**src/rtl/rsa_pkg.sv**
```systemverilog
// Shared encodings and reset defaults for the RSA modular exponentiation engine.
// Optional constant-time iteration is selected with RSA_CONST_TIME_EN (see rsa_modexp_engine).
package rsa_pkg;

  typedef enum logic [1:0] {
    LD_NONE = 2'd0,
    LD_MSG  = 2'd1,
    LD_EXP  = 2'd2,
    LD_MOD  = 2'd3
  } load_type_t;

  typedef enum logic [2:0] {
    IDLE   = 3'd0,
    REDUCE = 3'd1,
    MUL    = 3'd2,
    SQR    = 3'd3,
    FIN    = 3'd4
  } state_t;

  localparam int unsigned DEFAULT_E = 7;
  localparam int unsigned DEFAULT_N = 143;

endpackage

```
**src/rtl/rsa_mulmod.sv**
```systemverilog
// Iterative MSB-first shift-add modular multiplier: r = (a * b) mod n in WIDTH+1 cycles.
// Requires a < n; b may be any WIDTH-bit value.
module rsa_mulmod #(
  parameter int WIDTH = 16
) (
  input  logic             clk,
  input  logic             rst,
  input  logic             start,
  input  logic [WIDTH-1:0] a,
  input  logic [WIDTH-1:0] b,
  input  logic [WIDTH-1:0] n,
  output logic             done,
  output logic [WIDTH-1:0] r
);

  localparam int CW = $clog2(WIDTH + 1);

  logic [WIDTH+1:0] acc_q;
  logic [WIDTH-1:0] a_q;
  logic [WIDTH-1:0] b_q;
  logic [WIDTH-1:0] n_q;
  logic [CW-1:0]    cnt_q;
  logic             run_q;

  logic [WIDTH+1:0] n_ext;
  logic [WIDTH+1:0] step_sum;
  logic [WIDTH+1:0] sub1;
  logic [WIDTH+1:0] acc_next;

  // acc < n keeps 2*acc + a below 3n, so two conditional subtractions suffice.
  always_comb begin
    n_ext    = {2'b00, n_q};
    step_sum = {acc_q[WIDTH:0], 1'b0} + (b_q[WIDTH-1] ? {2'b00, a_q} : '0);
    sub1     = (step_sum >= n_ext) ? (step_sum - n_ext) : step_sum;
    acc_next = (sub1 >= n_ext) ? (sub1 - n_ext) : sub1;
  end

  // start is a single-cycle launch; done flags the final step, and r is valid only while done is high.
  assign done = run_q && (cnt_q == CW'(1));
  assign r    = acc_next[WIDTH-1:0];

  always_ff @(posedge clk or posedge rst) begin
    if (rst) begin
      acc_q <= '0;
      a_q   <= '0;
      b_q   <= '0;
      n_q   <= '0;
      cnt_q <= '0;
      run_q <= 1'b0;
    end else if (start) begin
      acc_q <= '0;
      a_q   <= a;
      b_q   <= b;
      n_q   <= n;
      cnt_q <= CW'(WIDTH);
      run_q <= 1'b1;
    end else if (run_q) begin
      acc_q <= acc_next;
      b_q   <= b_q << 1;
      cnt_q <= cnt_q - CW'(1);
      if (cnt_q == CW'(1)) run_q <= 1'b0;
    end
  end

endmodule

```
**src/rtl/rsa_modexp_engine.sv**
```systemverilog
// Right-to-left square-and-multiply m^e mod n over a WIDTH-bit exponent, operands loaded by type.
// Define RSA_CONST_TIME_EN to always process all exponent bits with a dummy multiply on zero bits.
module rsa_modexp_engine
  import rsa_pkg::*;
#(
  parameter int             WIDTH     = 16,
  parameter logic [WIDTH-1:0] DEFAULT_E = WIDTH'(rsa_pkg::DEFAULT_E),
  parameter logic [WIDTH-1:0] DEFAULT_N = WIDTH'(rsa_pkg::DEFAULT_N)
) (
  input  logic             clk,
  input  logic             rst,
  input  logic [WIDTH-1:0] data_in,
  input  logic [1:0]       load_type,
  output logic             busy,
  output logic             done,
  output logic             error,
  output logic [WIDTH-1:0] result
);

`ifdef RSA_CONST_TIME_EN
  localparam bit CONST_TIME = 1'b1;
`else
  localparam bit CONST_TIME = 1'b0;
`endif

  localparam int IW = $clog2(WIDTH + 1);

  state_t           state_q, state_d;
  logic [WIDTH-1:0] m_q, m_d;
  logic [WIDTH-1:0] e_q, e_d;
  logic [WIDTH-1:0] n_q, n_d;
  logic [WIDTH-1:0] acc_q, acc_d;
  logic [WIDTH-1:0] base_q, base_d;
  logic [WIDTH-1:0] result_q, result_d;
  logic [IW-1:0]    i_q, i_d;
  logic             launched_q, launched_d;
  logic             busy_q, busy_d;
  logic             done_q, done_d;
  logic             error_q, error_d;
  logic             err_pend_q, err_pend_d;

  logic             mul_start;
  logic [WIDTH-1:0] mul_a;
  logic [WIDTH-1:0] mul_b;
  logic             mul_done;
  logic [WIDTH-1:0] mul_r;

  logic [IW-1:0]    i_next;
  logic             cur_bit;
  logic             next_bit;
  logic             tail_zero;

  rsa_mulmod #(.WIDTH(WIDTH)) u_mulmod (
    .clk   (clk),
    .rst   (rst),
    .start (mul_start),
    .a     (mul_a),
    .b     (mul_b),
    .n     (n_q),
    .done  (mul_done),
    .r     (mul_r)
  );

  always_comb begin
    i_next    = i_q + IW'(1);
    cur_bit   = |(e_q & (WIDTH'(1) << i_q));
    next_bit  = |(e_q & (WIDTH'(1) << i_next));
    tail_zero = ((e_q >> i_next) == '0);
  end

  always_comb begin
    state_d    = state_q;
    m_d        = m_q;
    e_d        = e_q;
    n_d        = n_q;
    acc_d      = acc_q;
    base_d     = base_q;
    result_d   = result_q;
    i_d        = i_q;
    launched_d = launched_q;
    busy_d     = busy_q;
    done_d     = done_q;
    error_d    = error_q;
    err_pend_d = err_pend_q;
    mul_start  = 1'b0;
    mul_a      = acc_q;
    mul_b      = base_q;

    case (state_q)
      IDLE: begin
        if (load_type == LD_EXP) e_d = data_in;
        if (load_type == LD_MOD) n_d = data_in;
        if (load_type == LD_MSG) begin
          m_d     = data_in;
          done_d  = 1'b0;
          error_d = 1'b0;
          busy_d  = 1'b1;
          if (n_q < WIDTH'(2)) begin
            err_pend_d = 1'b1;
            state_d    = FIN;
          end else begin
            err_pend_d = 1'b0;
            acc_d      = WIDTH'(1);
            i_d        = '0;
            state_d    = REDUCE;
          end
        end
      end

      // Multiplying by 1 with m on the unconstrained b side folds any m >= n into range.
      REDUCE: begin
        mul_a = WIDTH'(1);
        mul_b = m_q;
        if (!launched_q) begin
          mul_start  = 1'b1;
          launched_d = 1'b1;
        end else if (mul_done) begin
          launched_d = 1'b0;
          base_d     = mul_r;
          state_d    = (CONST_TIME || cur_bit) ? MUL : SQR;
        end
      end

      MUL: begin
        mul_a = acc_q;
        mul_b = base_q;
        if (!launched_q) begin
          mul_start  = 1'b1;
          launched_d = 1'b1;
        end else if (mul_done) begin
          launched_d = 1'b0;
          if (cur_bit) acc_d = mul_r;
          state_d = SQR;
        end
      end

      SQR: begin
        mul_a = base_q;
        mul_b = base_q;
        if (!launched_q) begin
          mul_start  = 1'b1;
          launched_d = 1'b1;
        end else if (mul_done) begin
          launched_d = 1'b0;
          base_d     = mul_r;
          i_d        = i_next;
          if ((i_next == IW'(WIDTH)) || (!CONST_TIME && tail_zero)) state_d = FIN;
          else if (CONST_TIME || next_bit) state_d = MUL;
          else state_d = SQR;
        end
      end

      FIN: begin
        result_d = err_pend_q ? '0 : acc_q;
        error_d  = err_pend_q;
        done_d   = 1'b1;
        busy_d   = 1'b0;
        state_d  = IDLE;
      end

      default: state_d = IDLE;
    endcase
  end

  always_ff @(posedge clk or posedge rst) begin
    if (rst) begin
      state_q    <= IDLE;
      m_q        <= '0;
      e_q        <= DEFAULT_E;
      n_q        <= DEFAULT_N;
      acc_q      <= '0;
      base_q     <= '0;
      result_q   <= '0;
      i_q        <= '0;
      launched_q <= 1'b0;
      busy_q     <= 1'b0;
      done_q     <= 1'b0;
      error_q    <= 1'b0;
      err_pend_q <= 1'b0;
    end else begin
      state_q    <= state_d;
      m_q        <= m_d;
      e_q        <= e_d;
      n_q        <= n_d;
      acc_q      <= acc_d;
      base_q     <= base_d;
      result_q   <= result_d;
      i_q        <= i_d;
      launched_q <= launched_d;
      busy_q     <= busy_d;
      done_q     <= done_d;
      error_q    <= error_d;
      err_pend_q <= err_pend_d;
    end
  end

  assign busy   = busy_q;
  assign done   = done_q;
  assign error  = error_q;
  assign result = result_q;

endmodule

```
**config.mk**
```make
export PLATFORM = asap7
export DESIGN_NAME = rsa_modexp_engine
export DESIGN_NICKNAME = d
export VERILOG_FILES = /design/src/rtl/rsa_pkg.sv /design/src/rtl/rsa_mulmod.sv /design/src/rtl/rsa_modexp_engine.sv
export SDC_FILE = /design/constraint.sdc
export NUM_CORES = 1
export LEC_CHECK = 0
export CORE_MARGIN = 1
export CORE_UTILIZATION = 44
export CORNER = TC
export CTS_BUF_LIST = BUFx16f_ASAP7_75t_R
export DETAILED_ROUTE_END_ITERATION = 8
export DONT_BUFFER_PORTS = 1
export PLACE_DENSITY = 0.7
export SYNTH_ARGS = -nofsm -noshare
export SYNTH_HDL_FRONTEND = slang
export SYNTH_SLANG_ARGS = --single-unit
```
**constraint.sdc**
```tcl
# times in ps, capacitances in fF
create_clock -name clk -period 1230 [get_ports clk]
set_clock_uncertainty 15 [all_clocks]
set_input_delay 61.5 -clock clk [delete_from_list [all_inputs] [get_ports clk]]
set_output_delay 61.5 -clock clk [all_outputs]
set_load 1 [all_outputs]
```
**asap7_excerpts/config.mk**
```make
# Excerpt of asap7/config.mk
# The design's config.mk overrides what is set with ?=.
export DONT_USE_CELLS          = *x1p*_ASAP7* *xp*_ASAP7*
export DONT_USE_CELLS          += SDF* ICG*
export IO_PLACER_H             ?= M4
export IO_PLACER_V             ?= M5
export MIN_ROUTING_LAYER       ?= M2
export MIN_CLK_ROUTING_LAYER   ?= M4
export MAX_ROUTING_LAYER       ?= M7
```
**asap7_excerpts/tech.lef**
```lef
# Excerpt of asap7/lef/asap7_tech_1x_201209.lef
LAYER M2
  TYPE ROUTING ;
  DIRECTION HORIZONTAL ;
  WIDTH 0.018 ;
  PITCH 0.045 0.036 ;
END M2
LAYER M3
  TYPE ROUTING ;
  DIRECTION VERTICAL ;
  PITCH 0.036 ;
  WIDTH 0.018 ;
END M3
LAYER M4
  TYPE ROUTING ;
  DIRECTION HORIZONTAL ;
  PITCH 0.048 ;
  WIDTH 0.024 ;
END M4
LAYER M5
  TYPE ROUTING ;
  DIRECTION VERTICAL ;
  PITCH 0.048 ;
  WIDTH 0.024 ;
END M5
LAYER M6
  TYPE ROUTING ;
  DIRECTION HORIZONTAL ;
  PITCH 0.064 ;
  WIDTH 0.032 ;
END M6
LAYER M7
  TYPE ROUTING ;
  DIRECTION VERTICAL ;
  PITCH 0.064 ;
  WIDTH 0.032 ;
  TYPE ROUTING ;
  DIRECTION VERTICAL ;
END M7
# Excerpt of asap7/lef/asap7sc7p5t_28_R_1x_220121a.lef
SITE asap7sc7p5t
  CLASS CORE ;
  SIZE 0.054 BY 0.270 ;
END asap7sc7p5t
```
**asap7_excerpts/setRC.tcl**
```tcl
# Excerpt of asap7/setRC.tcl
# Resistance in kohm and capacitance in fF, per um of wire. Final timing uses extracted values instead.
set_layer_rc -layer M2 -resistance 4.62311E-02 -capacitance 1.84542E-01
set_layer_rc -layer M3 -resistance 3.63251E-02 -capacitance 1.53955E-01
set_layer_rc -layer M4 -resistance 2.03083E-02 -capacitance 1.89434E-01
set_layer_rc -layer M5 -resistance 1.93005E-02 -capacitance 1.71593E-01
set_layer_rc -layer M6 -resistance 1.18619E-02 -capacitance 1.76146E-01
set_layer_rc -layer M7 -resistance 1.25311E-02 -capacitance 1.47030E-01
set_wire_rc -signal -resistance 3.23151E-02 -capacitance 1.73323E-01
set_wire_rc -clock -resistance 5.13971E-02 -capacitance 1.44549E-01
```
**asap7_excerpts/cells.lib**
```liberty
/* An excerpt, not the whole library; the values are those that the flow read. Cells: for some kinds
   of gate, the type with the most total area after synthesis of run 1. Some cells of the worst
   setup path after synthesis of run 1 are included. Delay tables are given for some arcs of that
   path, cut to the rows and columns near its slews and loads. Where several tables fit an arc's
   edges, the slowest sets its delay; tables that set no delay on this path are left out. All files
   have the units and conditions of the first. Other cells, attributes and tables are omitted. */
/* asap7/lib/NLDM/asap7sc7p5t_AO_RVT_TT_nldm_211120.lib.gz */
library (asap7sc7p5t_AO_RVT_TT_nldm_211120) {
  delay_model : table_lookup;
  capacitive_load_unit (1,ff);
  leakage_power_unit : "1pW";
  time_unit : "1ps";
  voltage_unit : "1V";
  input_threshold_pct_fall : 50;
  input_threshold_pct_rise : 50;
  nom_temperature : 25;
  nom_voltage : 0.7;
  output_threshold_pct_fall : 50;
  output_threshold_pct_rise : 50;
  slew_lower_threshold_pct_fall : 10;
  slew_lower_threshold_pct_rise : 10;
  slew_upper_threshold_pct_fall : 90;
  slew_upper_threshold_pct_rise : 90;
  operating_conditions (PVT_0P7V_25C) {
    process : 1;
    temperature : 25;
    voltage : 0.7;
  }
  lu_table_template (delay_template_7x7_x1) {
    variable_1 : input_net_transition;
    variable_2 : total_output_net_capacitance;
  }
  cell (AOI221x1_ASAP7_75t_R) {
    area : 0.20412;
    pin (Y) {
      direction : output;
      function : "(!A1 * !B1 * !C) + (!A1 * !B2 * !C) + (!A2 * !B1 * !C) + (!A2 * !B2 * !C)";
      max_capacitance : 46.08;
      timing () {
        related_pin : "A1";
        timing_sense : negative_unate;
        timing_type : combinational;
        when : "(A2 * !B1 * !B2 * !C)";
        cell_fall (delay_template_7x7_x1) {
          index_1 ("20, 40");
          index_2 ("1.44, 2.88, 5.76");
          values ( \
            "24.7628, 33.1673, 49.7265", \
            "31.3667, 39.5919, 56.6856" \
          );
        }
      }
    }
    pin (A1) {
      direction : input;
      capacitance : 0.882277;
    }
    pin (A2) {
      direction : input;
      capacitance : 0.835462;
    }
    pin (B1) {
      direction : input;
      capacitance : 0.88196;
    }
    pin (B2) {
      direction : input;
      capacitance : 0.841105;
    }
    pin (C) {
      direction : input;
      capacitance : 0.869254;
    }
  }
}
/* asap7/lib/NLDM/asap7sc7p5t_INVBUF_RVT_TT_nldm_220122.lib.gz */
library (asap7sc7p5t_INVBUF_RVT_TT_nldm_211120) {
  lu_table_template (delay_template_7x7_x1) {
    variable_1 : input_net_transition;
    variable_2 : total_output_net_capacitance;
  }
  cell (BUFx2_ASAP7_75t_R) {
    area : 0.0729;
    pin (Y) {
      direction : output;
      function : "A";
      max_capacitance : 92.16;
      timing () {
        related_pin : "A";
        timing_sense : positive_unate;
        timing_type : combinational;
        cell_fall (delay_template_7x7_x1) {
          index_1 ("5, 10, 20");
          index_2 ("5.76, 11.52, 23.04");
          values ( \
            "26.7805, 36.4587, 55.2937", \
            "28.4881, 38.1668, 57.0363", \
            "32.0155, 41.7962, 60.6564" \
          );
        }
      }
    }
    pin (A) {
      direction : input;
      capacitance : 0.534279;
    }
  }
}
/* asap7/lib/NLDM/asap7sc7p5t_OA_RVT_TT_nldm_211120.lib.gz */
library (asap7sc7p5t_OA_RVT_TT_nldm_211120) {
  lu_table_template (delay_template_7x7_x1) {
    variable_1 : input_net_transition;
    variable_2 : total_output_net_capacitance;
  }
  cell (OA211x2_ASAP7_75t_R) {
    area : 0.11664;
    pin (Y) {
      direction : output;
      function : "(A1 * B * C) + (A2 * B * C)";
      max_capacitance : 92.16;
      timing () {
        related_pin : "B";
        timing_sense : positive_unate;
        timing_type : combinational;
        when : "(A1 * !A2 * C)";
        cell_rise (delay_template_7x7_x1) {
          index_1 ("5, 10, 20");
          index_2 ("1.44, 2.88");
          values ( \
            "26.8818, 31.0281", \
            "28.1596, 32.3016", \
            "30.5514, 34.6914" \
          );
        }
      }
    }
    pin (A1) {
      direction : input;
      capacitance : 0.488092;
    }
    pin (A2) {
      direction : input;
      capacitance : 0.516908;
    }
    pin (B) {
      direction : input;
      capacitance : 0.393812;
    }
    pin (C) {
      direction : input;
      capacitance : 0.404454;
    }
  }
}
/* asap7/lib/NLDM/asap7sc7p5t_SEQ_RVT_TT_nldm_220123.lib */
library (asap7sc7p5t_SEQ_RVT_TT_nldm_220123) {
  cell (DFFASRHQNx1_ASAP7_75t_R) {
    area : 0.37908;
    leakage_power () {
      value : 288.555;
    }
    pin (QN) {
      direction : output;
      function : "IQN";
      max_capacitance : 46.08;
    }
    pin (CLK) {
      direction : input;
      capacitance : 0.462899;
    }
    pin (D) {
      direction : input;
      capacitance : 0.561679;
    }
    pin (RESETN) {
      direction : input;
      capacitance : 0.73979;
    }
    pin (SETN) {
      direction : input;
      capacitance : 1.07945;
    }
    ff (IQN,IQNN) {
      clear : "!SETN";
      clocked_on : "CLK";
      next_state : "!D";
      preset : "!RESETN";
    }
  }
}
/* asap7/lib/NLDM/asap7sc7p5t_SIMPLE_RVT_TT_nldm_211120.lib.gz */
library (asap7sc7p5t_SIMPLE_RVT_TT_nldm_211120) {
  lu_table_template (delay_template_7x7_x1) {
    variable_1 : input_net_transition;
    variable_2 : total_output_net_capacitance;
  }
  cell (AND5x1_ASAP7_75t_R) {
    area : 0.11664;
    pin (Y) {
      direction : output;
      function : "(A * B * C * D * E)";
      max_capacitance : 368.64;
      timing () {
        related_pin : "A";
        timing_sense : positive_unate;
        timing_type : combinational;
        cell_rise (delay_template_7x7_x1) {
          index_1 ("10, 20, 40");
          index_2 ("5.76, 11.52, 23.04");
          values ( \
            "56.1739, 79.6921, 125.401", \
            "58.4816, 82.0331, 127.709", \
            "63.8205, 87.3879, 133.071" \
          );
        }
      }
    }
    pin (A) {
      direction : input;
      capacitance : 0.515454;
    }
    pin (B) {
      direction : input;
      capacitance : 0.467662;
    }
    pin (C) {
      direction : input;
      capacitance : 0.466734;
    }
    pin (D) {
      direction : input;
      capacitance : 0.468173;
    }
    pin (E) {
      direction : input;
      capacitance : 0.505024;
    }
  }
  cell (NAND2x1_ASAP7_75t_R) {
    area : 0.08748;
    leakage_power () {
      value : 91.2355;
    }
    pin (Y) {
      direction : output;
      function : "(!A) + (!B)";
      max_capacitance : 46.08;
    }
    pin (A) {
      direction : input;
      capacitance : 0.990183;
    }
    pin (B) {
      direction : input;
      capacitance : 0.990331;
    }
  }
  cell (OR3x1_ASAP7_75t_R) {
    area : 0.08748;
    pin (Y) {
      direction : output;
      function : "(A) + (B) + (C)";
      max_capacitance : 46.08;
      timing () {
        related_pin : "C";
        timing_sense : positive_unate;
        timing_type : combinational;
        cell_fall (delay_template_7x7_x1) {
          index_1 ("20, 40");
          index_2 ("1.44, 2.88, 5.76");
          values ( \
            "34.7543, 40.6799, 50.9759", \
            "38.4776, 44.4442, 54.7112" \
          );
        }
      }
    }
    pin (A) {
      direction : input;
      capacitance : 0.591509;
    }
    pin (B) {
      direction : input;
      capacitance : 0.553062;
    }
    pin (C) {
      direction : input;
      capacitance : 0.553348;
    }
  }
  cell (XNOR2x2_ASAP7_75t_R) {
    area : 0.16038;
    leakage_power () {
      value : 236.537;
    }
    pin (Y) {
      direction : output;
      function : "(A * B) + (!A * !B)";
      max_capacitance : 92.16;
    }
    pin (A) {
      direction : input;
      capacitance : 0.972655;
    }
    pin (B) {
      direction : input;
      capacitance : 0.940348;
    }
  }
}
```
### Word level (Yosys, flattened, before mapping)

Cells that the tools add are included.
Widths: inputs -> output; s select.

* flip-flop bits (word level): 180
* bits in latches: 0
* memory bits (writable): 0
* bits in read-only memories: 0
* input port bits: 20
* output and inout bits: 19
* word-level logic and storage cells: 118
* memories kept: 0

* add/sub/neg operators: 5
* multipliers: 0
* divide/modulo/power cells: 0
* order comparisons: 3
* equal/unequal tests: 18
* shifts and indexed selects: 3
* muxes and demuxes: 48
* bitwise gates (word level): 2
* reduce and logical (&&, ||, !) cells: 20

Operator list (number)
* $mux 16: 10
* $pmux 16 s2: 2
* $mux 17: 3
* $ge 18x16->1: 2
* $and 16x16->16: 2
* $reduce_or 16->1: 2
* $shl 1x5->16 const A: 2
* $mux 5: 6
* $mux 3: 9
* $add 18x16->18: 1
* $mux 18: 1
* $ne 2x2->1 const B: 9
* $sub 18x16->18: 1
* $sub 17x16->17: 1
* $logic_not 16->1: 1
* $lt 16x2->1 const B: 1
* $shr 16x5->16: 1
* $mux 1: 12
* $pmux 3 s4: 1
* $pmux 5 s2: 1
* $reduce_and 2->1: 4
* $reduce_bool 2->1: 4
* $reduce_and 7->1: 1
* $eq 3x2->1 const B: 2
* 17 further kinds: 20

### Depth between registers and ports, before layout

Gate-level depths: netlist of run 1.

* depth in word-level cells: 10
* depth in mapped cells: 35
* depth with buffers taken out: 29

### By module

Synthesis of run 1 repeated with hierarchy kept, for this count alone.

* cells, all modules: 1712
* area total of the unflattened synthesis: 222.753 µm²

By module, submodules not included
* rsa_mulmod: instances 1, cells an instance 1090, area each 134.982 µm², seq. area each 26.915 µm²
* rsa_modexp_engine: instances 1, cells an instance 622, area each 87.772 µm², seq. area each 41.320 µm²

### Worst setup path after synthesis of run 1

Ideal clock, no wire load.

* path kind: flip-flop to flip-flop
* start: reg u_mulmod.b_q[15]
* end: reg acc_q[11]
* library setup time: 25.0 ps
* arrival: 1070.4 ps
* required time: 1190.0 ps
* setup slack: 119.7 ps
* cell stages (with the launch flop): 35
* path buffers: 6
* period minus slack after synthesis: 1110.3 ps
* cell sequence: DFFASRHQNx1 BUFx12f BUFx12f BUFx6f BUFx2 OR3x1 FAx1 XNOR2x2 XOR2x2 MAJx2 MAJx2 MAJx2 AND4x2 OA33x2 AND4x2 NAND2x2 BUFx6f AND2x4 XNOR2x2 NOR2x1 FAx1 AND2x2 OR3x1 OA211x2 OA21x2 AOI211x1 NAND3x1 AOI221x1 OA21x2 OA21x2 BUFx6f NAND2x1 AND5x1 XNOR2x2 OAI21x1

* cells in the longest elaborated chain, start to end: 10
* elaborated cells between the ends (all ways): 12
* those cells by class: 3 x add/sub; 2 x order compare; 7 x mux

RTL lines
* start, declared: RTL line rsa_mulmod.sv:20 `logic [WIDTH-1:0] b_q;`
* start signal, assigned: RTL line rsa_mulmod.sv:59 `b_q <= b_q << 1;`
* $mux 16 *: RTL line rsa_mulmod.sv:33 `step_sum = {acc_q[WIDTH:0], 1'b0} + (b_q[WIDTH-1] ? {2'b00, a_q} : '0);`
* $add 18x16->18 *: RTL line rsa_mulmod.sv:33
* $sub 18x16->18 / $ge 18x16->1 (equally long branches): RTL line rsa_mulmod.sv:34 `sub1 = (step_sum >= n_ext) ? (step_sum - n_ext) : step_sum;`
* $mux 18 *: RTL line rsa_mulmod.sv:34
* $sub 17x16->17 / $ge 18x16->1 (equally long branches): RTL line rsa_mulmod.sv:35 `acc_next = (sub1 >= n_ext) ? (sub1 - n_ext) : sub1;`
* $mux 17 *: RTL line rsa_mulmod.sv:35
* $mux 16 *: RTL line rsa_modexp_engine.sv:132 `if (cur_bit) acc_d = mul_r;`
* $mux 16 *: RTL line rsa_modexp_engine.sv:130 `end else if (mul_done) begin`
* $mux 16 *: RTL line rsa_modexp_engine.sv:127 `if (!launched_q) begin`
* $pmux 16 s2 *: RTL line rsa_modexp_engine.sv:89 `case (state_q)`
* end signal, assigned: RTL line rsa_modexp_engine.sv:171 `acc_q <= '0;`
* end signal, assigned: RTL line rsa_modexp_engine.sv:185 `acc_q <= acc_d;`
* end, declared: RTL line rsa_modexp_engine.sv:32 `logic [WIDTH-1:0] acc_q, acc_d;`

Every way passes the cells marked *; elsewhere a longest branch is shown, timed or not. The select of a mux whose other input is x is not followed.
A chain may end at the register's enable or synchronous reset.

### Worst setup path after layout of run 1

* start: reg u_mulmod.b_q[15]
* end: reg u_mulmod.acc_q[15]

* cells in the longest elaborated chain, start to end: 8
* elaborated cells between the ends (all ways): 10
* those cells by class: 3 x add/sub; 2 x order compare; 5 x mux

RTL lines
* $mux 16 *: RTL line rsa_mulmod.sv:33
* $add 18x16->18 *: RTL line rsa_mulmod.sv:33
* $sub 18x16->18 / $ge 18x16->1 (equally long branches): RTL line rsa_mulmod.sv:34
* $mux 18 *: RTL line rsa_mulmod.sv:34
* $sub 17x16->17 / $ge 18x16->1 (equally long branches): RTL line rsa_mulmod.sv:35
* $mux 17 *: RTL line rsa_mulmod.sv:35
* $mux 17 *: RTL line rsa_mulmod.sv:57 `end else if (run_q) begin`
* $mux 17 *: RTL line rsa_mulmod.sv:50 `end else if (start) begin`
* end signal, assigned: RTL line rsa_mulmod.sv:58 `acc_q <= acc_next;`
* end, declared: RTL line rsa_mulmod.sv:18 `logic [WIDTH+1:0] acc_q;`

Marked as above.

### The excerpt's cells in the synthesized netlist of run 1

Instances and area
* DFFASRHQNx1: number 180, total area 68.234 µm²
* XNOR2x2: number 87, total area 13.953 µm²
* NAND2x1: number 151, total area 13.209 µm²
* OA211x2: number 64, total area 7.465 µm²
* BUFx2: number 83, total area 6.051 µm²
* OR3x1: number 57, total area 4.986 µm²
* AND5x1: number 6, total area 0.700 µm²
* AOI221x1: number 1, total area 0.204 µm²
* other types (46): number 923, total area 94.070 µm²
* all cells: number 1552, total area 208.873 µm²

### Worst setup path after synthesis of run 1, arc by arc

Ideal clock, no wire load.

* path kind: flip-flop to flip-flop
* launch clock arrival: 0.0 ps

Arc by arc
* DFFASRHQNx1: pins CLK -> QN, transitions rise -> fall, input slew 0.0 ps, load 2.34 fF, arc delay 62.1 ps, output arrival 62.1 ps
* BUFx12f: pins A -> Y, transitions fall -> fall, input slew 34.3 ps, load 9.31 fF, arc delay 27.4 ps, output arrival 89.5 ps
* BUFx12f: pins A -> Y, transitions fall -> fall, input slew 11.6 ps, load 13.51 fF, arc delay 21.7 ps, output arrival 111.2 ps
* BUFx6f: pins A -> Y, transitions fall -> fall, input slew 13.5 ps, load 7.51 fF, arc delay 22.3 ps, output arrival 133.5 ps
* BUFx2: pins A -> Y, transitions fall -> fall, input slew 13.3 ps, load 8.48 fF, arc delay 34.2 ps, output arrival 167.7 ps
* OR3x1: pins C -> Y, transitions fall -> fall, input slew 32.5 ps, load 1.96 fF, arc delay 39.3 ps, output arrival 207.0 ps
* FAx1: pins CI -> CON, transitions fall -> rise, input slew 20.8 ps, load 2.43 fF, arc delay 37.1 ps, output arrival 244.1 ps
* XNOR2x2: pins B -> Y, transitions rise -> fall, input slew 63.9 ps, load 1.80 fF, arc delay 46.4 ps, output arrival 290.5 ps
* XOR2x2: pins B -> Y, transitions fall -> rise, input slew 13.7 ps, load 7.38 fF, arc delay 49.2 ps, output arrival 339.7 ps
* MAJx2: pins B -> Y, transitions rise -> rise, input slew 37.7 ps, load 2.47 fF, arc delay 36.8 ps, output arrival 376.5 ps
* MAJx2: pins C -> Y, transitions rise -> rise, input slew 17.7 ps, load 0.96 fF, arc delay 25.1 ps, output arrival 401.5 ps
* MAJx2: pins C -> Y, transitions rise -> rise, input slew 11.4 ps, load 2.11 fF, arc delay 26.4 ps, output arrival 428.0 ps
* [11 not listed]
* OA211x2: pins B -> Y, transitions rise -> rise, input slew 7.2 ps, load 0.58 fF, arc delay 25.0 ps, output arrival 771.7 ps
* OA21x2: pins A2 -> Y, transitions rise -> rise, input slew 10.7 ps, load 0.96 fF, arc delay 21.0 ps, output arrival 792.7 ps
* AOI211x1: pins C -> Y, transitions rise -> fall, input slew 10.5 ps, load 2.14 fF, arc delay 14.3 ps, output arrival 807.0 ps
* NAND3x1: pins C -> Y, transitions fall -> rise, input slew 38.7 ps, load 0.87 fF, arc delay 26.9 ps, output arrival 833.9 ps
* AOI221x1: pins A1 -> Y, transitions rise -> fall, input slew 26.3 ps, load 3.50 fF, arc delay 38.8 ps, output arrival 872.7 ps
* OA21x2: pins A2 -> Y, transitions fall -> fall, input slew 57.6 ps, load 3.32 fF, arc delay 42.5 ps, output arrival 915.2 ps
* OA21x2: pins A2 -> Y, transitions fall -> fall, input slew 18.8 ps, load 1.20 fF, arc delay 27.3 ps, output arrival 942.5 ps
* BUFx6f: pins A -> Y, transitions fall -> fall, input slew 10.9 ps, load 6.20 fF, arc delay 20.5 ps, output arrival 963.1 ps
* NAND2x1: pins B -> Y, transitions fall -> rise, input slew 11.7 ps, load 1.07 fF, arc delay 12.2 ps, output arrival 975.3 ps
* AND5x1: pins A -> Y, transitions rise -> rise, input slew 22.0 ps, load 0.94 fF, arc delay 39.3 ps, output arrival 1014.6 ps
* XNOR2x2: pins B -> Y, transitions rise -> fall, input slew 18.6 ps, load 3.17 fF, arc delay 42.1 ps, output arrival 1056.7 ps
* OAI21x1: pins A1 -> Y, transitions fall -> rise, input slew 17.9 ps, load 0.56 fF, arc delay 13.7 ps, output arrival 1070.4 ps

* arrival: 1070.4 ps
* required time: 1190.0 ps
* setup slack: 119.7 ps

==> results of run 1 <==
==> final cells by class <==
cell class,instances,area share (%)
multi-input combinational,1155,57.0
timing repair buffer,27,0.996
tie,180,3.54
inverter,111,2.21
clock inverter,15,1.05
sequential,180,30.7
tap,160,2.10
clock buffer,17,2.45
==> synth_stat cells, drive strengths merged, types with 3 or more instances <==
library cell / instances / area (µm²)
OAI21: 33 / 3.85
OA33: 3 / 0.437
OA211: 64 / 7.46
DFFASRHQN: 180 / 68.2
AND5: 6 / 0.700
AO211: 5 / 1.17
AO22: 8 / 1.05
NOR2: 46 / 4.32
XOR2: 17 / 2.73
FA: 4 / 0.816
OR3: 57 / 4.99
OR5: 3 / 0.350
AO32: 11 / 1.28
OA31: 6 / 1.31
OR4: 20 / 2.04
AND2: 71 / 6.33
OA22: 4 / 0.583
AOI21: 57 / 6.65
AND3: 93 / 8.14
AO21: 145 / 12.7
OR2: 18 / 1.57
BUF: 105 / 8.85
MAJ: 18 / 2.36
OA21: 124 / 12.7
NAND3: 18 / 2.89
NOR3: 10 / 1.74
OAI22: 6 / 0.875
XNOR2: 93 / 15.0
AOI211: 14 / 2.45
AO221: 8 / 1.17
INV: 111 / 4.87
AND4: 24 / 2.49
NAND2: 153 / 13.5
AO31: 8 / 1.87
==> through the flow <==
step	hold WS (ps)	util, %
5_1_grt	9.15	47.5
4_1_cts	0.644	47.5
2_1_floorplan	39.8	-
6_report	11.9	47.5
3_3_place_gp	41.4	45.5
3_5_place_dp	41.4	45.5
==> repair_timing <==
action	in CTS	in global routing
hold endpoints to repair	49	2
setup endpoints to repair	0	0
setup buffers	0	0
hold buffers	17	1
==> state kept, by name (all words and copies together), names as in the netlist <==
| register | count |
|---|---|
| result | 16 |
| u_mulmod.cnt_q | 5 |
| error | 1 |
| u_mulmod.n_q | 16 |
| u_mulmod.a_q | 16 |
| state_q | 3 |
| done | 1 |
| n_q | 16 |
| launched_q | 1 |
| base_q | 16 |
| acc_q | 16 |
| busy | 1 |
| u_mulmod.b_q | 16 |
| i_q | 5 |
| m_q | 16 |
| u_mulmod.acc_q | 17 |
| err_pend_q | 1 |
| e_q | 16 |
| u_mulmod.run_q | 1 |
==> critical path: stages, from the launching register on <==
cell	delay, ps
DFFASRHQNx1	77
BUFx6f	43
INVx2	42
OA211x2	56
OR3x1	41
AO221x1	39
AO31x2	25
XNOR2x2	40
AO211x2	38
AND5x1	42
AO32x1	50
BUFx3	40
AND3x1	30
AO21x1	21
INVx1	20
FAx1	45
AND2x2	36
OR3x1	16
OA211x2	26
OA21x2	22
AOI211x1	16
NAND3x1	29
AOI221x1	42
OA21x2	46
OAI21x1	65
AND3x1	43
AO21x1	24
OA211x2	30
==> cells by family (layout without fill, tap and decap cells) <==
kind of cell / Yosys count / after routing
AND/OR/NAND/NOR: 519 / 519
buffers and inverters: 216 / 170
adder cells (fa/ha/maj): 22 / 22
flip-flops: 180 / 180
AO/OA/AOI/OAI: 504 / 504
XOR/XNOR: 110 / 110
other: 1 / 180
==> worst paths after layout <==
| kind | slack [ps] | to |
|---|---|---|
| setup / recovery | 118 | u_mulmod.acc_q[15] |
| hold / removal | 12 | e_q[0] |
| setup reg to reg | 118 | u_mulmod.acc_q[15] |
| hold reg to reg | 41 | result[9] |
| max in group asynchronous | 988 | u_mulmod.n_q[10] |
| min in group asynchronous | 19 | i_q[1] |
==> per-layer routing <==
layer,up-vias,global-route usage (%),share of wire [%]
M1,5488,-,-
M2,8780,25.4,36
M7,-,0,0
M6,0,0,0
M3,1099,22.0,52
M5,0,1.68,1.7
M4,66,2.09,10
==> impl_metrics.tcl, run 1 <==
set metrics [dict create \
    drv_cap 0 \
    drt_iter0_drc 478 \
    dp.cells 1795 \
    nets 1696 \
    async_flop_share_pct 100 \
    cts.clk_slew.worst_paths_ps 15 \
    synth_ff_type "DFFASRHQNx1" \
    die_area_um2 566 \
    reg2reg_depth 27 \
    seq_area_frac_synth_pct 32.7 \
    syn_to_final_growth_pct 6.55 \
    ys_ff_latch 180 \
    ant_nets 0 \
    grt_pass1_vias 13200 \
    initial_core_util_pct 44.5 \
    routed_wirelength_um 4970 \
    wl_m4_um 519 \
    yosys.cell_types.count 54 \
    rows 80 \
    numCtsBuffers 17 \
    syn_avg_cell_area_um2 0.135 \
    wl_m3_um 2570 \
    slew_viol_final 0 \
    gp_congestion 0.585 \
    coreArea_um2 469 \
    num_vias 15400 \
    multi_input_area_um2 127 \
    hold_class "in -> reg" \
    hp-start "data_in[0]" \
    ios 39 \
    first_pass_iters 4 \
    startpoint "u_mulmod.b_q[15]" \
    clk_latency_ps 67 \
    reg2reg_from "u_mulmod.b_q[15]" \
    post_dp_cell_area_um2 213 \
    overflow 0 \
    cp.arrival_ps 1138 \
    fin_ws_ps 118 \
    synthAdderAreaFrac_pct 1.52 \
    setup_viol 0 \
    antennaDiodeCount 0 \
    clock_sinks 180 \
    dp_worst_setup_slack_ps 137 \
    worst_pin_slew_ps 305 \
    period_share_pct 90.4 \
    root_buffer "BUFx16f" \
    final_cells 1845 \
    clock_path_buffers 2 \
    start_kind "flop" \
    required_ps 1256 \
    h-tree-depth 4 \
    drc_errors 0 \
    drive_gt1_share_pct 30.0 \
    yosysWarnings 1 \
    drt-m2-wl_um 1800 \
    min_period_ps 1112 \
    fmax_mhz 899 \
    synthSimpleGateAreaFrac_pct 23.5 \
    fin_area_um2 223 \
    hold_violations 0 \
    seqCellArea_um2 68.2 \
    fin_setup_tns_ps 0 \
    n_fill_cell 2282 \
    rsz0062_at_grt "no" \
    vias_per_cell 8.36 \
    netlist_area_um2 209 \
    synth_comb_area_leader "compound AO/OA/AOI/OAI gates" \
    endpoint_kind "flop" \
    path_max_fanout 40 \
    post-dp-hpwl_um 3680 \
    synthXorXnorAreaFrac_pct 8.49 \
    dieHeight_um 23.8 \
    hold_depth 3 \
    post_drt_wl_per_cell_um 2.69 \
    timing.slew.headroom_pct 4.62 \
    grt_max_degree 97 \
    cts_tree "built" \
    die_w_um 23.8 \
    run_status "finished clean" \
    synthCells 1552 \
    layout_common_cells "180 x DFFASRHQNx1, 180 x TIEHIx1, 151 x NAND2x1, 141 x AO21x1, 124 x OA21x2" \
    portBuffers 0 \
    cts_resized 0 \
    criticalPathCategory "reg -> reg" \
    synth_compound_area_share_pct 27.3 \
    grt_first_pass_wirelength_um 7530 \
    track_usage_pct 10.5 \
]
Power of run 1 is not shown: default switching activity piles up to over one toggle a cycle in this logic, so the estimate is an artifact.
==> run 2: changes to the inputs <==
- SYNTH_HIERARCHICAL: not set -> 1
- SYNTH_MINIMUM_KEEP_SIZE: not set -> 0
==> impl_metrics.tcl, run 2 <==
set metrics [dict create \
    cts_setup_buffers 0 \
    num_vias 16600 \
    run_status "finished clean" \
    worst_pin_slew_ps 248 \
    cts_resized 0 \
    drv_cap 0 \
    start_kind "flop" \
    syn_to_final_growth_pct 5.73 \
    period_share_pct 88.1 \
    root_buffer "BUFx16f" \
    clock_sinks 180 \
    largest_register_ffs 17 \
    grt_first_pass_wirelength_um 7960 \
    first_pass_iters 5 \
    hold_violations 0 \
    yosys.cell_types.count 46 \
    ios 39 \
    synth_ff_type "DFFASRHQNx1" \
    synthSimpleGateAreaFrac_pct 25.6 \
    drc_errors 0 \
    fin_setup_tns_ps 0 \
    path_max_fanout 48 \
    yosysWarnings 33 \
    slowest_delay_ps 83 \
    grt_pass1_vias 14600 \
    syn_avg_cell_area_um2 0.130 \
    criticalPathCategory "reg -> reg" \
    gp_congestion 0.608 \
    grt_max_degree 71 \
    endpoint_kind "flop" \
    final_common_cell "NAND2x1" \
    cts.clk_slew.worst_paths_ps 13 \
    die_w_um 24.5 \
    h-tree-depth 4 \
    drive_gt1_share_pct 30.5 \
    synthTopCellsByCount "196 x NAND2x1, 180 x DFFASRHQNx1, 156 x OA21x2" \
    ant_nets 0 \
    synth_compound_area_share_pct 30.1 \
    yosysMostFrequentCell "NAND2x1" \
    die_area_um2 600 \
    required_ps 1256 \
    synthTopCellsByArea "DFFASRHQNx1 31%, NAND2x1 7.7%, OA21x2 7.1%" \
    portBuffers 0 \
    async_flop_share_pct 100 \
    vias_per_cell 8.31 \
    numCtsBuffers 17 \
    n_fill_cell 2530 \
    dieHeight_um 24.5 \
    cp.arrival_ps 1110 \
    clk_latency_ps 64 \
    seq_area_frac_synth_pct 30.6 \
    timing.slew.headroom_pct 22.4 \
    path_buf_inv 2 \
    crit_slowest_cell "DFFASRHQNx1" \
    fin_util_pct 46.8 \
    ys_ff_latch 180 \
    initial_core_util_pct 44.2 \
    layout_common_cells "196 x NAND2x1, 180 x DFFASRHQNx1, 180 x TIEHIx1, 156 x OA21x2, 128 x INVx1" \
    rsz0062_at_grt "no" \
    drt_iter0_drc 521 \
    post_drt_wl_per_cell_um 2.63 \
    synth_comb_area_leader "compound AO/OA/AOI/OAI gates" \
    nets 1849 \
    netlist_area_um2 223 \
    post-dp-hpwl_um 4000 \
    rows 83 \
    overflow 0 \
    fmax_mhz 922 \
    antennaDiodeCount 0 \
    coreArea_um2 503 \
    slew_viol_final 0 \
    synthXorXnorAreaFrac_pct 5.56 \
    clock_path_buffers 2 \
    crit_family "simple AND/OR/NAND/NOR gates" \
    synthAdderAreaFrac_pct 1.07 \
    yosysTopAreaCellShare_pct 30.6 \
    routed_wirelength_um 5280 \
    cts_tree "built" \
    cts_hold_buf 18 \
    yosys.area.top_type "DFFASRHQNx1" \
    setup_viol 0 \
    regMostFlops "u_mulmod/acc_q" \
    hold_class "in -> async" \
    synthCells 1712 \
    track_usage_pct 10.5 \
    min_period_ps 1084 \
    crit_path_cell_trace "BUFx3 -> NOR2x1 -> XNOR2x2 -> OA31x2 -> AND3x1 -> OR3x1 -> XNOR2x2 -> AND2x4 -> OR5x1 -> NAND2x2 -> AND3x1 -> BUFx3 -> AO21x1 -> AND3x1 -> AND4x1 -> AO221x1 -> OR2x2 -> AND2x2 -> AO21x1 -> XOR2x2 -> AND4x1 -> AO21x1" \
]
-- run 2: cell types whose count changed in the layout (fill, tap and decap cells not counted), sizes merged, moves of 19 or more --
| cell | change |
|---|---|
| AO21 | -24 |
| OR3 | +31 |
| NAND2 | +44 |
| OAI21 | +19 |
| INV | +24 |
| OA21 | +32 |
| XNOR2 | -33 |
| OR2 | +28 |
-- run 2: final timing paths --
kind,slack (ps),depth (start not counted),startpoint,to
hold / removal,4,2,rst,u_mulmod/n_q[6]
setup / recovery,146,22,u_mulmod/b_q[15],acc_q[15]
min in group clk,7,3,load_type[0],busy
hold reg to reg,41,1,result[0],result[0]
setup reg to reg,146,22,u_mulmod/b_q[15],acc_q[15]
max in group asynchronous,1013,2,rst,m_q[2]
-- run 2: cell families after synthesis --
family / after synthesis
xor+xnor: 77
compound gates: 566
flops: 180
buf+inv: 250
other cells: 2
simple gates: 621
fa+ha+maj: 16
-- run 2: metal layers --
layer / wire, µm / vias to the layer above / track usage [%]
M2: 1900 / 9446 / 24.0
M5: 93 / 0 / 1.55
M6: 0 / 0 / 0
M1: - / 6077 / -
M3: 2800 / 1061 / 23.0
M7: 0 / - / 0
M4: 483 / 60 / 1.98
-- run 2: final cells by class --
| class | instances | area, µm² | area share [%] |
|---|---|---|---|
| inverters | 132 | 5.88 | 2.49 |
| repair buffers | 34 | 2.71 | 1.15 |
| well taps | 166 | 4.84 | 2.06 |
| clock buffers | 17 | 5.45 | 2.32 |
| multi-input cells | 1280 | 139 | 59.0 |
| clock inverters | 15 | 1.56 | 0.662 |
| flip-flops and latches | 180 | 68.2 | 29.0 |
| tie cells | 180 | 7.87 | 3.34 |
-- run 2: through the flow --
| step | worst slack (ps) | instances | area, µm² | hold WS, ps |
|---|---|---|---|---|
| 2_1_floorplan | 192 | 1890 | 231 | 39.8 |
| 3_3_place_gp | 196 | 1954 | 227 | 41.6 |
| 3_5_place_dp | 182 | 1954 | 227 | 42.1 |
| 4_1_cts | 175 | 2004 | 236 | 4.19 |
| 5_1_grt | 125 | 2004 | 236 | 3.46 |
| 6_report | 146 | 2004 | 236 | 3.80 |
Power of run 2 is left out for the same reason.
==> run 3: changes to the inputs <==
- ABC_AREA: not set -> 1
- CORE_ASPECT_RATIO: not set -> 0.9
- REMOVE_ABC_BUFFERS: not set -> 1
==> impl_metrics.tcl, run 3 <==
set metrics [dict create \
    layout_common_cells "257 x INVx1, 232 x NOR2x1, 207 x NAND2x1, 193 x OAI21x1" \
    path_max_fanout 22 \
    seqCellArea_um2 68.2 \
    reg2reg_depth 33 \
    hold_violations 0 \
    yosys.area.top_type "DFFASRHQNx1" \
    synthTopCellsByArea "DFFASRHQNx1 31%, OAI21x1 10%, NOR2x1 9.3%" \
    regToRegEndpoint "acc_q[0]" \
    initial_core_util_pct 44.3 \
    regToRegSetupSlack_ps 129 \
    start_kind "flop" \
    slew_viol_final 0 \
    fin_setup_tns_ps 0 \
    post-dp-hpwl_um 3560 \
    antennaDiodeCount 0 \
    worst_pin_slew_ps 278 \
    dieHeight_um 23.2 \
    hold_depth 2 \
    die_w_um 25.5 \
    synthTopCellsByCount "259 x INVx1, 232 x NOR2x1, 207 x NAND2x1" \
    largest_register_ffs 17 \
    crit_top_cell "NAND2x1" \
    overflow 0 \
    endpoint_kind "flop" \
    rows 78 \
    synthCells 1765 \
    regMostFlops "u_mulmod/acc_q" \
    track_usage_pct 9.48 \
    holdPathEnd "m_q[5]" \
    coreArea_um2 495 \
    run_status "finished clean" \
    routed_wirelength_um 4520 \
    cts.clk_slew.worst_paths_ps 13 \
    required_ps 1255 \
    cp.arrival_ps 1126 \
    clk_latency_ps 65 \
    criticalPathCategory "reg -> reg" \
    nets 1941 \
    grt_first_pass_wirelength_um 7240 \
    dp.cells 2037 \
    fmax_mhz 908 \
    min_period_ps 1101 \
    clock_path_buffers 2 \
    ys_ff_latch 180 \
    fin_util_pct 47.2 \
    cts_resized 0 \
    final_cells 2086 \
    syn_to_final_growth_pct 6.51 \
    drt_iter0_drc 331 \
    synth_ff_type "DFFASRHQNx1" \
    netlist_area_um2 219 \
    drive_gt1_share_pct 13.5 \
    post_drt_wl_per_cell_um 2.17 \
    gp_congestion 0.587 \
    rsz0062_at_grt "no" \
    hold_class "in -> reg" \
    yosysMostFrequentCell "INVx1" \
    period_share_pct 89.5 \
    hp-start "data_in[5]" \
    clock_sinks 180 \
    portBuffers 0 \
    drv_cap 0 \
    crit_slowest_cell "DFFASRHQNx1" \
    die_area_um2 592 \
    grt_pass1_vias 14000 \
    root_buffer "BUFx16f" \
    final_common_cell "INVx1" \
    syn_avg_cell_area_um2 0.124 \
    h-tree-depth 4 \
    timing.slew.headroom_pct 13.2 \
    yosys.cell_types.count 42 \
    slowest_delay_ps 119 \
    reg2reg_from "u_mulmod/b_q[15]" \
    cts_tree "built" \
    n_fill_cell 2525 \
    ant_nets 0 \
    seq_area_frac_synth_pct 31.1 \
    setup_viol 0 \
    numCtsBuffers 17 \
    drc_errors 0 \
    yosysTopAreaCellShare_pct 31.1 \
    multi_input_area_um2 131 \
    grt_max_degree 87 \
    vias_per_cell 7.23 \
    num_vias 15100 \
    yosysWarnings 33 \
    first_pass_iters 6 \
    ios 39 \
    async_flop_share_pct 100 \
]
-- run 3: worst max-delay path by stage --
| stage | cells past startpoint | to | from | slack [ps] |
|---|---|---|---|---|
| 2_1_floorplan | 27 | acc_q[0] | u_mulmod/b_q[15] | 125 |
| 3_3_place_gp | 33 | acc_q[0] | u_mulmod/b_q[15] | 167 |
| 4_1_cts | 33 | acc_q[0] | u_mulmod/b_q[15] | 146 |
| 6_report | 33 | acc_q[0] | u_mulmod/b_q[15] | 129 |
| 5_1_grt | 33 | acc_q[0] | u_mulmod/b_q[15] | 83 |
| 3_5_place_dp | 33 | acc_q[0] | u_mulmod/b_q[15] | 145 |
-- run 3: critical path: cells and delay by family, from the launching register on --
family,cells,cell delay [ps]
DFF,1,119
buffers and inverters,7,216
AOI/OAI and AO/OA,10,258
and+or+nand+nor,16,444
-- run 3: through the flow --
step | setup WS (ps) | cell area (µm²) | hold WS (ps)
finish | 129 | 234 | 3.57
global route | 83.4 | 234 | 0.406
CTS | 146 | 234 | 0.0284
detailed placement | 145 | 225 | 41.8
global placement | 167 | 225 | 41.5
floorplan | 125 | 220 | 39.8
-- run 3: layout make-up --
| type | instances | area share, % |
|---|---|---|
| clock buffer | 17 | 2.33 |
| clock inverter | 15 | 0.743 |
| inverter | 272 | 5.20 |
| multi-input combinational | 1238 | 56.2 |
| sequential | 180 | 29.2 |
| tap | 156 | 1.95 |
| tie | 180 | 3.37 |
| timing repair buffer | 28 | 0.967 |
-- run 3: kinds of logic after synthesis --
| group | after synthesis | share of synthesized area (%) |
|---|---|---|
| XOR/XNOR | 53 | 3.89 |
| other | 2 | 0.0399 |
| AND/OR/NAND/NOR | 678 | 30.0 |
| AO/OA/AOI/OAI | 495 | 25.2 |
| buffers and inverters | 345 | 8.96 |
| adder cells (fa/ha/maj) | 12 | 0.851 |
| flip-flops | 180 | 31.1 |
-- run 3: timing repair --
item,in CTS,in global routing
hold endpoints to repair,73,0
hold buffers,17,0
setup buffers,0,0
-- run 3: layer usage --
metal	wire [µm]	vias to the layer above	track usage, %	part of all wire (%)
M1	-	5779	-	-
M2	1800	8563	23.0	40
M3	2320	677	19.8	51
M4	336	71	1.71	7.4
M5	72	0	1.58	1.6
M6	0	0	0	0
M7	0	-	0	0
Power of run 3 is left out for the same reason.
